### src/rtl/dmem_mmio_responder_pkg.sv
// Shared constants for the dmem MMIO responder: register offsets inside the
// 16-word window, STATUS bit positions and the window offset width.
package dmem_mmio_responder_pkg;

    // Low address bits that select a register inside the MMIO window;
    // the remaining upper bits must match the window base.
    localparam int WIN_OFF_W = 4;

    localparam logic [WIN_OFF_W-1:0] OFF_CYCLE   = 4'd0;
    localparam logic [WIN_OFF_W-1:0] OFF_SCRATCH = 4'd1;
    localparam logic [WIN_OFF_W-1:0] OFF_TX      = 4'd2;
    localparam logic [WIN_OFF_W-1:0] OFF_STATUS  = 4'd3;

    // STATUS layout: [3:0] FIFO count, then flags.
    localparam int ST_EMPTY = 4;
    localparam int ST_FULL  = 5;
    localparam int ST_OVF   = 6;

endpackage

### src/rtl/dmem_mmio_responder_if.sv
// Processor dmem port, syncram side-channel and TX drain handshake,
// bundled so the responder sits between processor and RAM with one port.
interface dmem_mmio_responder_if #(
    parameter int ADDR_WIDTH = 12,
    parameter int DATA_WIDTH = 32
);
    logic [ADDR_WIDTH-1:0] address_dmem;
    logic [DATA_WIDTH-1:0] data;
    logic                  wren;
    logic [DATA_WIDTH-1:0] q_dmem;
    logic                  ram_wren;
    logic [DATA_WIDTH-1:0] ram_q;
    logic [DATA_WIDTH-1:0] tx_data;
    logic                  tx_valid;
    logic                  tx_ready;

    // Responder view.
    modport slave (
        input  address_dmem, data, wren, ram_q, tx_ready,
        output q_dmem, ram_wren, tx_data, tx_valid
    );

    // Processor / syncram / consumer view.
    modport master (
        output address_dmem, data, wren, ram_q, tx_ready,
        input  q_dmem, ram_wren, tx_data, tx_valid
    );
endinterface

### src/rtl/dmem_mmio_responder_tx_fifo.sv
// Synchronous TX FIFO. A push while full is only accepted when a pop frees
// a slot in the same cycle; a pop while empty is ignored.
module dmem_mmio_responder_tx_fifo #(
    parameter int DATA_WIDTH = 32,
    parameter int DEPTH      = 8,
    localparam int PTR_W     = $clog2(DEPTH),
    localparam int CNT_W     = PTR_W + 1
) (
    input  logic                  clock,
    input  logic                  reset,
    input  logic                  push,
    input  logic                  pop,
    input  logic [DATA_WIDTH-1:0] wdata,
    output logic [DATA_WIDTH-1:0] rdata,
    output logic                  empty,
    output logic                  full,
    output logic [CNT_W-1:0]      count
);
    logic [DEPTH-1:0][DATA_WIDTH-1:0] mem;
    logic [PTR_W-1:0]                 wr_ptr;
    logic [PTR_W-1:0]                 rd_ptr;
    logic [CNT_W-1:0]                 count_q;
    logic                             do_push;
    logic                             do_pop;

    assign empty   = (count_q == '0);
    assign full    = (count_q == CNT_W'(DEPTH));
    assign count   = count_q;
    assign rdata   = mem[rd_ptr];
    assign do_pop  = pop & ~empty;
    assign do_push = push & (~full | do_pop);

    // Storage needs no reset; contents are don't-care while empty.
    always_ff @(posedge clock) begin
        if (do_push) mem[wr_ptr] <= wdata;
    end

    // Pointers wrap naturally since DEPTH is a power of two.
    always_ff @(posedge clock) begin
        if (!reset) begin
            wr_ptr  <= '0;
            rd_ptr  <= '0;
            count_q <= '0;
        end else begin
            if (do_push) wr_ptr <= wr_ptr + 1'b1;
            if (do_pop)  rd_ptr <= rd_ptr + 1'b1;
            count_q <= count_q + CNT_W'(do_push) - CNT_W'(do_pop);
        end
    end
endmodule

### src/rtl/dmem_mmio_responder.sv
// dmem port responder: passes RAM accesses to the syncram and serves a
// 16-word MMIO window (cycle counter, scratch, TX FIFO, status). Read data
// has one cycle of latency to line up with the syncram.
module dmem_mmio_responder
    import dmem_mmio_responder_pkg::*;
#(
    parameter int                    ADDR_WIDTH = 12,
    parameter int                    DATA_WIDTH = 32,
    parameter logic [ADDR_WIDTH-1:0] MMIO_BASE  = 12'hFF0,
    parameter int                    FIFO_DEPTH = 8
) (
    input logic                  clock,
    input logic                  reset,
    dmem_mmio_responder_if.slave bus
);
    localparam int CNT_W = $clog2(FIFO_DEPTH) + 1;

    logic                  in_mmio;
    logic [WIN_OFF_W-1:0]  offset;
    logic                  mmio_wr;
    logic                  push;
    logic                  fifo_empty;
    logic                  fifo_full;
    logic [CNT_W-1:0]      fifo_count;
    logic [DATA_WIDTH-1:0] cycle_q;
    logic [DATA_WIDTH-1:0] scratch_q;
    logic                  ovf_q;
    logic [DATA_WIDTH-1:0] status;
    logic [DATA_WIDTH-1:0] rdata;
    logic                  in_mmio_q;
    logic [DATA_WIDTH-1:0] mmio_rdata_q;

    assign in_mmio      = (bus.address_dmem[ADDR_WIDTH-1:WIN_OFF_W] == MMIO_BASE[ADDR_WIDTH-1:WIN_OFF_W]);
    assign offset       = bus.address_dmem[WIN_OFF_W-1:0];
    assign mmio_wr      = bus.wren & in_mmio;
    assign bus.ram_wren = bus.wren & ~in_mmio;
    assign push         = mmio_wr && (offset == OFF_TX);
    assign bus.tx_valid = ~fifo_empty;

    dmem_mmio_responder_tx_fifo #(
        .DATA_WIDTH (DATA_WIDTH),
        .DEPTH      (FIFO_DEPTH)
    ) u_tx_fifo (
        .clock (clock),
        .reset (reset),
        .push  (push),
        .pop   (bus.tx_ready),
        .wdata (bus.data),
        .rdata (bus.tx_data),
        .empty (fifo_empty),
        .full  (fifo_full),
        .count (fifo_count)
    );

    // Free-running cycle counter; a CYCLE write takes priority over the increment.
    always_ff @(posedge clock) begin
        if (!reset)                                cycle_q <= '0;
        else if (mmio_wr && (offset == OFF_CYCLE)) cycle_q <= bus.data;
        else                                       cycle_q <= cycle_q + DATA_WIDTH'(1);
    end

    // Scratch register.
    always_ff @(posedge clock) begin
        if (!reset)                                  scratch_q <= '0;
        else if (mmio_wr && (offset == OFF_SCRATCH)) scratch_q <= bus.data;
    end

    // Sticky overflow: set when a push is dropped (full and nothing draining
    // this cycle), cleared by any STATUS write.
    always_ff @(posedge clock) begin
        if (!reset)                                 ovf_q <= 1'b0;
        else if (mmio_wr && (offset == OFF_STATUS)) ovf_q <= 1'b0;
        else if (push && fifo_full && !bus.tx_ready) ovf_q <= 1'b1;
    end

    // STATUS word built from pre-edge FIFO state.
    always_comb begin
        status              = '0;
        status[CNT_W-1:0]   = fifo_count;
        status[ST_EMPTY]    = fifo_empty;
        status[ST_FULL]     = fifo_full;
        status[ST_OVF]      = ovf_q;
    end

    // MMIO read mux; TX and unmapped offsets read as zero.
    always_comb begin
        rdata = '0;
        case (offset)
            OFF_CYCLE:   rdata = cycle_q;
            OFF_SCRATCH: rdata = scratch_q;
            OFF_STATUS:  rdata = status;
            default:     rdata = '0;
        endcase
    end

    // One-cycle read pipeline matching syncram latency; reset selects the
    // MMIO path with zero data so q_dmem is clean out of reset.
    always_ff @(posedge clock) begin
        if (!reset) begin
            in_mmio_q    <= 1'b1;
            mmio_rdata_q <= '0;
        end else begin
            in_mmio_q    <= in_mmio;
            mmio_rdata_q <= rdata;
        end
    end

    assign bus.q_dmem = in_mmio_q ? mmio_rdata_q : bus.ram_q;
endmodule

### src/flat_wrapper.sv
// flat-port wrapper written by rule: the top's interface ports become plain ports
module dmem_mmio_responder_flat import dmem_mmio_responder_pkg::*;
#(
    parameter int                    ADDR_WIDTH = 12,
    parameter int                    DATA_WIDTH = 32,
    parameter logic [ADDR_WIDTH-1:0] MMIO_BASE  = 12'hFF0,
    parameter int                    FIFO_DEPTH = 8
)
  (clock, reset, bus_address_dmem, bus_data, bus_wren, bus_ram_q, bus_tx_ready, bus_q_dmem, bus_ram_wren, bus_tx_data, bus_tx_valid);
  dmem_mmio_responder_if #(.ADDR_WIDTH(ADDR_WIDTH), .DATA_WIDTH(DATA_WIDTH)) bus_i ();
  input logic clock;
  input logic reset;
  input wire logic [$bits(bus_i.address_dmem)-1:0] bus_address_dmem;
  input wire logic [$bits(bus_i.data)-1:0] bus_data;
  input wire logic [$bits(bus_i.wren)-1:0] bus_wren;
  input wire logic [$bits(bus_i.ram_q)-1:0] bus_ram_q;
  input wire logic [$bits(bus_i.tx_ready)-1:0] bus_tx_ready;
  output wire logic [$bits(bus_i.q_dmem)-1:0] bus_q_dmem;
  output wire logic [$bits(bus_i.ram_wren)-1:0] bus_ram_wren;
  output wire logic [$bits(bus_i.tx_data)-1:0] bus_tx_data;
  output wire logic [$bits(bus_i.tx_valid)-1:0] bus_tx_valid;
  assign bus_i.address_dmem = bus_address_dmem;
  assign bus_i.data = bus_data;
  assign bus_i.wren = bus_wren;
  assign bus_i.ram_q = bus_ram_q;
  assign bus_i.tx_ready = bus_tx_ready;
  assign bus_q_dmem = bus_i.q_dmem;
  assign bus_ram_wren = bus_i.ram_wren;
  assign bus_tx_data = bus_i.tx_data;
  assign bus_tx_valid = bus_i.tx_valid;
  dmem_mmio_responder #(.ADDR_WIDTH(ADDR_WIDTH), .DATA_WIDTH(DATA_WIDTH), .MMIO_BASE(MMIO_BASE), .FIFO_DEPTH(FIFO_DEPTH)) u_core (.clock(clock), .reset(reset), .bus(bus_i));
endmodule
### config.mk
export PLATFORM = ihp-sg13g2
export DESIGN_NAME = dmem_mmio_responder_flat
export DESIGN_NICKNAME = d
export VERILOG_FILES = /design/src/rtl/dmem_mmio_responder_pkg.sv /design/src/rtl/dmem_mmio_responder_if.sv /design/src/rtl/dmem_mmio_responder_tx_fifo.sv /design/src/rtl/dmem_mmio_responder.sv /design/src/flat_wrapper.sv
export SDC_FILE = /design/constraint.sdc
export NUM_CORES = 1
export LEC_CHECK = 0
export BUFFER_PORTS_ARGS = -buffer_cell sg13g2_buf_2
export CAP_MARGIN = 10
export CELL_PAD_IN_SITES_DETAIL_PLACEMENT = 1
export CELL_PAD_IN_SITES_GLOBAL_PLACEMENT = 2
export CORE_MARGIN = 35
export CORE_UTILIZATION = 40
export DETAILED_ROUTE_END_ITERATION = 8
export MAX_ROUTING_LAYER = Metal4
export PLACE_DENSITY_LB_ADDON = 0.15
export SLEW_MARGIN = 20
export SYNTH_ARGS = -nofsm -noshare
export SYNTH_HDL_FRONTEND = slang
export SYNTH_SLANG_ARGS = --single-unit
### constraint.sdc
create_clock -name clock -period 1.74 [get_ports clock]
set_input_delay 0.348 -clock clock [delete_from_list [all_inputs] [get_ports clock]]
set_output_delay 0.348 -clock clock [all_outputs]
set_load 0.02 [all_outputs]
==> impl_metrics.toml, run 1 <==
[placement]
place.gp.congestion = 0.673
io_buffers = 145
dp_hpwl_um = 49900

[floorplanning]
die_width_um = 351
io-pin-count = 146
die_area_um2 = 123000
start_util_pct = 40.8
nWellTaps = 0
die_h_um = 351
num_rows = 73
core-area_um2 = 77500

[pwr]
power.total_mw = 19.6
internal-power_mw = 16.6
irDropWorstVdd_v = 0.0165
cellPowerDensity_nw_per_um2 = 498
sw_frac_of_total_pct = 15.1
p_seq_share_pct = 58.2
p_leak_nw = 2490
clkPwrFrac_pct = 37.2
power.switching_mw = 2.94
power_frac_comb_pct = 4.6

[sta]
setup_violations = 0
hold_violations = 0
timing.final.crit_share_pct = 93.6
skew_ps = 9.76
max_clock_freq_mhz = 614
tightest_slew_ps = 343
rsz0062_at_grt = "true"
finalMaxSlewViolations = 0
drv_fanout = 0
min_period_ps = 1630
slew_headroom_pct = 86.3
finalSetupTns_ps = 0

[cts]
clockBufferDepth = 3
root_buffer = "buf_16"
clkSlewWorstSetupHoldPaths_ps = 30
ctsHoldBuffers = 0
htreeDepth = 3
cts_buffers = 55
cts_tree = "built"
cts.sinks = 364
clock_latency_ps = 280

[drt]
wire_per_inst_um = 32.9
first_iter_violations = 319
first_pass_iters = 4
vias_per_cell = 5.69
num_vias = 11000
drc = 0
drt-total-wl_um = 63500
drtAntennaViolNets = 0

[cells_and_area]
area_growth_pct = 24.1
layout-drive-gt1-share_pct = 16.0
fin_nets = 2006
n_antenna_cell = 0

[critical_path]
slowest_stage = "mux4_1"
crit_type = "reg -> out"
arrival_ps = 1280
reg2reg_slack_ps = 280
path_max_fanout = 8
critPathMaxStageDelay_ps = 240
cp-start-kind = "flop"
crit_chain = "buf_8 > buf_16 > buf_8 > mux4_1 > mux2_1 > buf_2"
cp_common_cell = "buf_8"
cp.required_ps = 1390
crit_path_end_kind = "primary output"

[global_routing]
grt_pass1_vias = 12600
grt_max_degree = 9
grt_first_pass_wirelength_um = 95300
antenna_found_initial = 0
grt_usage_pct = 9.20
gr-total-overflow = 0

[yosys]
synth_area_um2 = 31600
ys.flop_type = "dfrbpq_1"
synth_area_leaders = "dfrbpq_1 56%, mux2_1 19%, mux4_1 7.7%"
ys_warn_count = 1
synth_area_leader_cell = "dfrbpq_1"
synth_common_cells = "364 x dfrbpq_1, 334 x mux2_1, 106 x buf_1"
synth-seq-cells = 364
synth_top_area_share_pct = 56.4
yosysMostFrequentCell = "dfrbpq_1"
avgSynthCellArea_um2 = 24.1
yosys.cell_types.count = 35
synthCells = 1315
ys_seq_area_share_pct = 56.4

[outcome]
status = "completed"

[job]
maxCapViolCount = 0

[worst_hold_path]
holdCritPathClass = "in -> reg"
[repair_timing]
item / 4_1_cts / 5_1_grt
setup buffers: 0 / 1
setup endpoints to repair: 22 / 28
gates cloned: 0 / 0
resized for setup: 14 / 11
[power groups by stage]
stage / sequential, mW / combinational [mW] / clock (mW)
6_report: 11.4 / 0.896 / 7.28
5_1_grt: 11.4 / 0.974 / 7.65
4_1_cts: 11.4 / 0.888 / 7.37
3_5_place_dp: 11.5 / 0.876 / 0
3_3_place_gp: 11.5 / 0.872 / 0
2_1_floorplan: 11.5 / 0.645 / 0
[cell families after synthesis]
group	after synthesis	share of synthesized area, %
multiplexers	402	27.1
flip-flops	364	56.4
AND/OR/NAND/NOR	235	6.68
buffers and inverters	162	4.70
AO/OA/AOI/OAI	117	3.56
XOR/XNOR	34	1.56
other	1	0.0229
[critical path, delay by kind of cell, from the launching register on]
family                 cells  cell delay, ps
flip-flops                 1             200
multiplexers               2             380
buffers and inverters      4             420
[layer usage]
metal | GRT usage, % | share of wire, % | wire (um)
Metal2 | 14.6 | 49 | 31300
Metal3 | 12.3 | 50 | 31900
Metal4 | 0 | 0.34 | 215
Metal5 | - | 0 | 0
[area by class of cell]
| type | instances | area (um2) |
|---|---|---|
| Multi-Input combinational cell | 788 | 12300 |
| Clock inverter | 1 | 10.9 |
| Fill cell | 4746 | 38200 |
| Inverter | 10 | 54.4 |
| Tie cell | 364 | 2640 |
| Clock buffer | 57 | 2590 |
| Timing Repair Buffer | 343 | 3820 |
| Sequential cell | 364 | 17800 |
[state kept, by name, summed over array words and instances (netlist names)]
register,flops
u_core.scratch_q,32
u_core.in_mmio_q,1
u_core.u_tx_fifo.wr_ptr,3
u_core.u_tx_fifo.mem,256
u_core.cycle_q,32
u_core.u_tx_fifo.count,4
u_core.u_tx_fifo.rd_ptr,3
u_core.ovf_q,1
u_core.mmio_rdata_q,32
[final timing paths]
check                                           from                                end  depth (start not counted)
max          u_core.u_tx_fifo.rd_ptr[0]$_SDFFE_PN0P_                    bus_tx_data[27]                          6
min                                     bus_data[18]  u_core.scratch_q[18]$_SDFFE_PN0P_                          3
max reg2reg             u_core.cycle_q[0]$_SDFF_PN0_      u_core.cycle_q[31]$_SDFF_PN0_                          5
min reg2reg                u_core.ovf_q$_SDFFE_PP0P_          u_core.ovf_q$_SDFFE_PP0P_                          2
[metrics by stage]
stage / setup slack, ps / area, um2 / std cells / hold WS, ps / util [%]
floorplan: 30.9 / 34300 / 1678 / 262 / -
global route: -6.80 / 39300 / 1927 / 227 / 50.7
global placement: -3.62 / 36500 / 1868 / 285 / 47.1
detailed placement: -8.16 / 36500 / 1868 / 295 / 47.1
finish: 112 / 39300 / 1927 / 260 / 50.7
CTS: -8.29 / 39200 / 1926 / 215 / 50.6
[placed cells by master, fill, tap and decap left out, drive strengths merged, types with 13 or more instances in the layout]
cell type  Yosys  final
mux4          64     64
xor2          14     14
tiehi          1    364
dfrbpq       364    364
nor2          57     57
o21ai         28     28
nand4         13     13
xnor2         20     20
buf          152    400
nor3          14     14
nand3         18     18
and2          20     20
a22oi         29     29
mux2         338    338
a21oi         57     57
nand2b        29     29
nand2         46     46
(Power assumes the default switching activity.)
==> inputs of run 2 (changes only) <==
--- a/config.mk
+++ b/config.mk
@@ -10,7 +10,7 @@
 export CELL_PAD_IN_SITES_DETAIL_PLACEMENT = 1
 export CELL_PAD_IN_SITES_GLOBAL_PLACEMENT = 2
 export CORE_MARGIN = 35
-export CORE_UTILIZATION = 40
+export CORE_UTILIZATION = 35
 export DETAILED_ROUTE_END_ITERATION = 8
 export MAX_ROUTING_LAYER = Metal4
 export PLACE_DENSITY_LB_ADDON = 0.15
==> constraint.sdc (replaced) <==
create_clock -name clock -period 1.74 [get_ports clock]
set_input_delay 0 -clock clock [delete_from_list [all_inputs] [get_ports clock]]
set_output_delay 0 -clock clock [all_outputs]
set_load 0.02 [all_outputs]
==> impl_metrics.toml, run 2 (synthesis results as in run 1) <==
[floorplanning]
nWellTaps = 0
die_area_um2 = 137000
core-area_um2 = 88600
num_rows = 78
start_util_pct = 35.7
die_h_um = 371
io-pin-count = 146
die_width_um = 371

[cells_and_area]
n_antenna_cell = 0
final_common_cell = "tiehi"
final_cell_mix = "364 x tiehi, 363 x dfrbpq_1, 334 x mux2_1, 174 x buf_2, 127 x buf_1"
regMostFlops = "u_core.u_tx_fifo.mem"
layout-drive-gt1-share_pct = 13.5
fin_nets = 2022
area_growth_pct = 23.0
largest_reg_flops = 256

[placement]
io_buffers = 145
place.gp.congestion = 0.637
dp_hpwl_um = 51400

[outcome]
status = "completed"

[drt]
drc = 0
first_iter_violations = 324
drt-total-wl_um = 66400
drtAntennaViolNets = 0
first_pass_iters = 4
vias_per_cell = 5.68
wire_per_inst_um = 34.2
num_vias = 11000

[cts]
htreeDepth = 3
clkSlewWorstSetupHoldPaths_ps = 20
cts_buffers = 55
root_buffer = "buf_16"
postCtsSetupBuffers = 0
cts.sinks = 364
clockBufferDepth = 3
clock_latency_ps = 280
cts_tree = "built"

[global_routing]
grt_max_degree = 9
grt_usage_pct = 8.52
antenna_found_initial = 0
grt_first_pass_wirelength_um = 97800
grt_pass1_vias = 12600
gr-total-overflow = 0

[sta]
timing.final.crit_share_pct = 92.1
finalMaxSlewViolations = 0
skew_ps = 7.31
finalSetupTns_ps = 0
setup_violations = 0
slew_headroom_pct = 85.5
hold_violations = 0
tightest_slew_ps = 365
rsz0062_at_grt = "false"
max_clock_freq_mhz = 624
min_period_ps = 1600
drv_fanout = 0
holdWs_ps = 46.9

[pwr]
internal-power_mw = 16.6
irDropWorstVdd_v = 0.00772
p_seq_share_pct = 58.1
sw_frac_of_total_pct = 15.1
p_leak_nw = 3200
clkPwrFrac_pct = 37.2
cellPowerDensity_nw_per_um2 = 503
power_frac_comb_pct = 4.7
power.switching_mw = 2.97

[critical_path]
arrival_ps = 1770
crit_type = "in -> reg"
path_max_fanout = 8
reg2reg_slack_ps = 170
slowest_stage = "dlygate4sd3_1"
cp.required_ps = 1900
cp_top_family = "buffers and inverters"
cp-start-kind = "input pin"
crit_chain = "dlygate4sd3_1 > buf_2 > nand3_1 > nor3_2 > nand4_1 > buf_4 > buf_1 > mux2_1"
worst-path-buf-inv = 4
crit_path_end_kind = "flop"
critPathMaxStageDelay_ps = 350

[job]
maxCapViolCount = 0

[worst_hold_path]
holdCritPathClass = "in -> reg"
[run 2: worst min-delay path, delay by kind of cell]
family	cells	cell delay, ps
AND/OR/NAND/NOR	2	110
XOR/XNOR	1	80
buffers and inverters	1	100
[run 2: stage by stage]
stage	cell area [um2]	instances	power, mW	worst slack [ps]	utilization (%)
finish	38900	1943	19.6	137	43.9
global route	38900	1943	20.1	1.36	43.9
CTS	38900	1943	19.7	32.7	43.9
detailed placement	35700	1848	12.4	47.8	40.3
global placement	35700	1848	12.4	83.1	40.3
floorplan	34300	1678	12.1	379	-
[run 2: metal layers]
metal	routed length [um]	up-vias	part of all wire (%)	GRT usage, %
Metal1	-	5955	-	-
Metal5	0	-	0	-
Metal3	32600	56	49	11.2
Metal4	304	0	0.46	0
Metal2	33500	5022	50	13.7
[run 2: layout make-up]
| class | count | area [um2] |
|---|---|---|
| fill | 5600 | 49700 |
| tie | 364 | 2640 |
| sequential | 364 | 17800 |
| inverter | 10 | 54.4 |
| multi-input combinational | 788 | 12300 |
| clock buffer | 57 | 2590 |
| timing repair buffer | 359 | 3490 |
| clock inverter | 1 | 10.9 |
[run 2: timing repair]
item / 4_1_cts / 5_1_grt
hold buffers: 37 / 0
resized for setup: 0 / 1
endpoints found under the hold margin: 87 / 0
setup endpoints to repair: 0 / 5
[run 2: worst paths after layout]
path | cells past startpoint | startpoint | to
worst max-delay path | 8 | bus_address_dmem[1] | u_core.u_tx_fifo.mem[100]$_DFFE_PP_
worst min-delay path | 4 | bus_tx_ready | u_core.u_tx_fifo.rd_ptr[2]$_SDFFE_PN0P_
worst min register to register | 2 | u_core.ovf_q$_SDFFE_PP0P_ | u_core.ovf_q$_SDFFE_PP0P_
worst max register to register | 7 | u_core.u_tx_fifo.count[2]$_SDFF_PN0_ | u_core.u_tx_fifo.mem[100]$_DFFE_PP_
[run 2: power groups by stage]
stage / clock network [mW] / registers, mW / logic (mW)
after detailed placement: 0 / 11.5 / 0.877
after global placement: 0 / 11.5 / 0.877
final: 7.29 / 11.4 / 0.924
after floorplan: 0 / 11.5 / 0.645
after CTS: 7.42 / 11.4 / 0.931
after global routing: 7.70 / 11.4 / 1.00
==> inputs of run 3 (changes only) <==
==> constraint.sdc (replaced) <==
create_clock -name clock -period 1.95 [get_ports clock]
set_input_delay 0 -clock clock [delete_from_list [all_inputs] [get_ports clock]]
set_output_delay 0 -clock clock [all_outputs]
set_load 0.02 [all_outputs]
==> impl_metrics.toml, run 3 (synthesis results as in run 1) <==
[outcome]
status = "completed"

[cells_and_area]
regMostFlops = "u_core.u_tx_fifo.mem"
final_cell_mix = "364 x dfrbpq_1, 364 x tiehi, 334 x mux2_1, 170 x buf_2, 143 x buf_1"
layout-drive-gt1-share_pct = 12.8
fillerInstances = 5604
fin_nets = 2027
regArea_um2 = 17800
area_growth_pct = 22.9
utilization_pct = 43.9
multi_input_area_um2 = 12300
largest_reg_flops = 256
n_antenna_cell = 0

[cts]
postCtsResizedCells = 0
ctsHoldBuffers = 37
postCtsSetupBuffers = 0
clock_latency_ps = 280
cts.sinks = 364
htreeDepth = 3
cts_buffers = 55
clockBufferDepth = 3
clkSlewWorstSetupHoldPaths_ps = 30
root_buffer = "buf_16"
cts_tree = "built"

[sta]
min_period_ps = 1700
rsz0062_at_grt = "false"
slew_headroom_pct = 82.2
setup_slack_ps = 254
setup_violations = 0
finalMaxSlewViolations = 0
timing.final.crit_share_pct = 87.0
hold_violations = 0
finalSetupTns_ps = 0
skew_ps = 5.40
drv_fanout = 0
max_clock_freq_mhz = 589
holdWs_ps = 54.9
tightest_slew_ps = 446

[floorplanning]
nWellTaps = 0
die_width_um = 371
core-area_um2 = 88600
io-pin-count = 146
start_util_pct = 35.7
num_rows = 78
die_area_um2 = 137000
die_h_um = 371

[drt]
num_vias = 11100
drc = 0
first_pass_iters = 4
metal4WireLength_um = 475
first_iter_violations = 375
wl_metal3_um = 32500
wire_per_inst_um = 34.1
metal2Wirelength_um = 33500
drtAntennaViolNets = 0
vias_per_cell = 5.68
maxUsedRoutingLayer = "Metal4"
drt-total-wl_um = 66500

[critical_path]
crit_chain = "dlygate4sd3_1 > buf_2 > inv_1 > and3_1 > and4_1 > buf_2 > buf_1 > buf_1 > nand2b_1 > a21oi_1"
reg2reg_slack_ps = 310
slowest_stage = "and4_1"
crit_type = "in -> reg"
ff2ff_path_depth = 6
crit_path_end_kind = "flop"
rr_endpoint = "u_core.u_tx_fifo.mem[181]$_DFFE_PP_"
r2r-start = "u_core.u_tx_fifo.count[2]$_SDFF_PN0_"
cp_top_family = "buffers and inverters"
cp-start-kind = "input pin"
critPathMaxStageDelay_ps = 420
cp.required_ps = 2110
arrival_ps = 1850
path_max_fanout = 8
worst-path-buf-inv = 6

[pwr]
irDropWorstVdd_v = 0.00833
cellPowerDensity_nw_per_um2 = 449
p_leak_nw = 3200

[worst_hold_path]
holdCritPathClass = "in -> reg"
hold_path_end = "u_core.u_tx_fifo.rd_ptr[1]$_SDFFE_PN0P_"
hold_start = "bus_tx_ready"
whs_path_depth = 4

[placement]
io_buffers = 145
dp_hpwl_um = 51800
post-place-ws_ps = 297
place.gp.congestion = 0.642

[global_routing]
grt_usage_pct = 8.57
grt_max_degree = 9
antenna_found_initial = 0
grt_first_pass_wirelength_um = 98400
gr-total-overflow = 0
grt_pass1_vias = 12700

[job]
maxCapViolCount = 0
run 3: worst max path at each step:
| stage | startpoint | slack [ps] | to | cells after the start |
|---|---|---|---|---|
| after floorplan | bus_address_dmem[7] | 590 | u_core.u_tx_fifo.mem[225]$_DFFE_PP_ | 9 |
| after global placement | u_core.u_tx_fifo.count[2]$_SDFF_PN0_ | 320 | u_core.u_tx_fifo.mem[182]$_DFFE_PP_ | 6 |
| after detailed placement | u_core.u_tx_fifo.count[2]$_SDFF_PN0_ | 300 | u_core.u_tx_fifo.mem[181]$_DFFE_PP_ | 6 |
| after CTS | u_core.u_tx_fifo.rd_ptr[0]$_SDFFE_PN0P_ | 230 | bus_tx_data[14] | 5 |
| after global routing | u_core.u_tx_fifo.count[2]$_SDFF_PN0_ | 160 | u_core.u_tx_fifo.mem[176]$_DFFE_PP_ | 6 |
| final | bus_address_dmem[1] | 250 | u_core.scratch_q[12]$_SDFFE_PN0P_ | 10 |
run 3: per-layer routing:
metal,GRT usage (%),vias to the layer above
Metal1,-,5957
Metal5,-,-
Metal3,11.0,51
Metal2,14.1,5053
Metal4,0,0
run 3: metrics by stage:
stage / area, um2 / cells / power, mW
3_3_place_gp: 35700 / 1852 / 11.0
4_1_cts: 38900 / 1948 / 17.6
6_report: 38900 / 1948 / 17.5
3_5_place_dp: 35700 / 1853 / 11.0
5_1_grt: 38900 / 1948 / 17.9
2_1_floorplan: 34300 / 1678 / 10.8
run 3: power by group:
| group | internal (mW) | switching (mW) |
|---|---|---|
| Clock | 4.25 | 2.24 |
| Combinational | 0.438 | 0.379 |
| Sequential | 10.1 | 0.0149 |
run 3: layout make-up:
type | instances | area share, %
multi-input cells | 788 | 31.7
tie cells | 364 | 6.79
inverters | 10 | 0.140
repair buffers | 364 | 8.87
clock buffers | 57 | 6.65
clock inverters | 1 | 0.0280
flip-flops and latches | 364 | 45.9
run 3: worst register-to-register path: stages, from the launching register on:
cell and delay, ps:
dfrbpq_1 230, or2_1 130, nor4_2 50, nor3_2 270, and3_1 470, buf_8 200
mux2_1 170
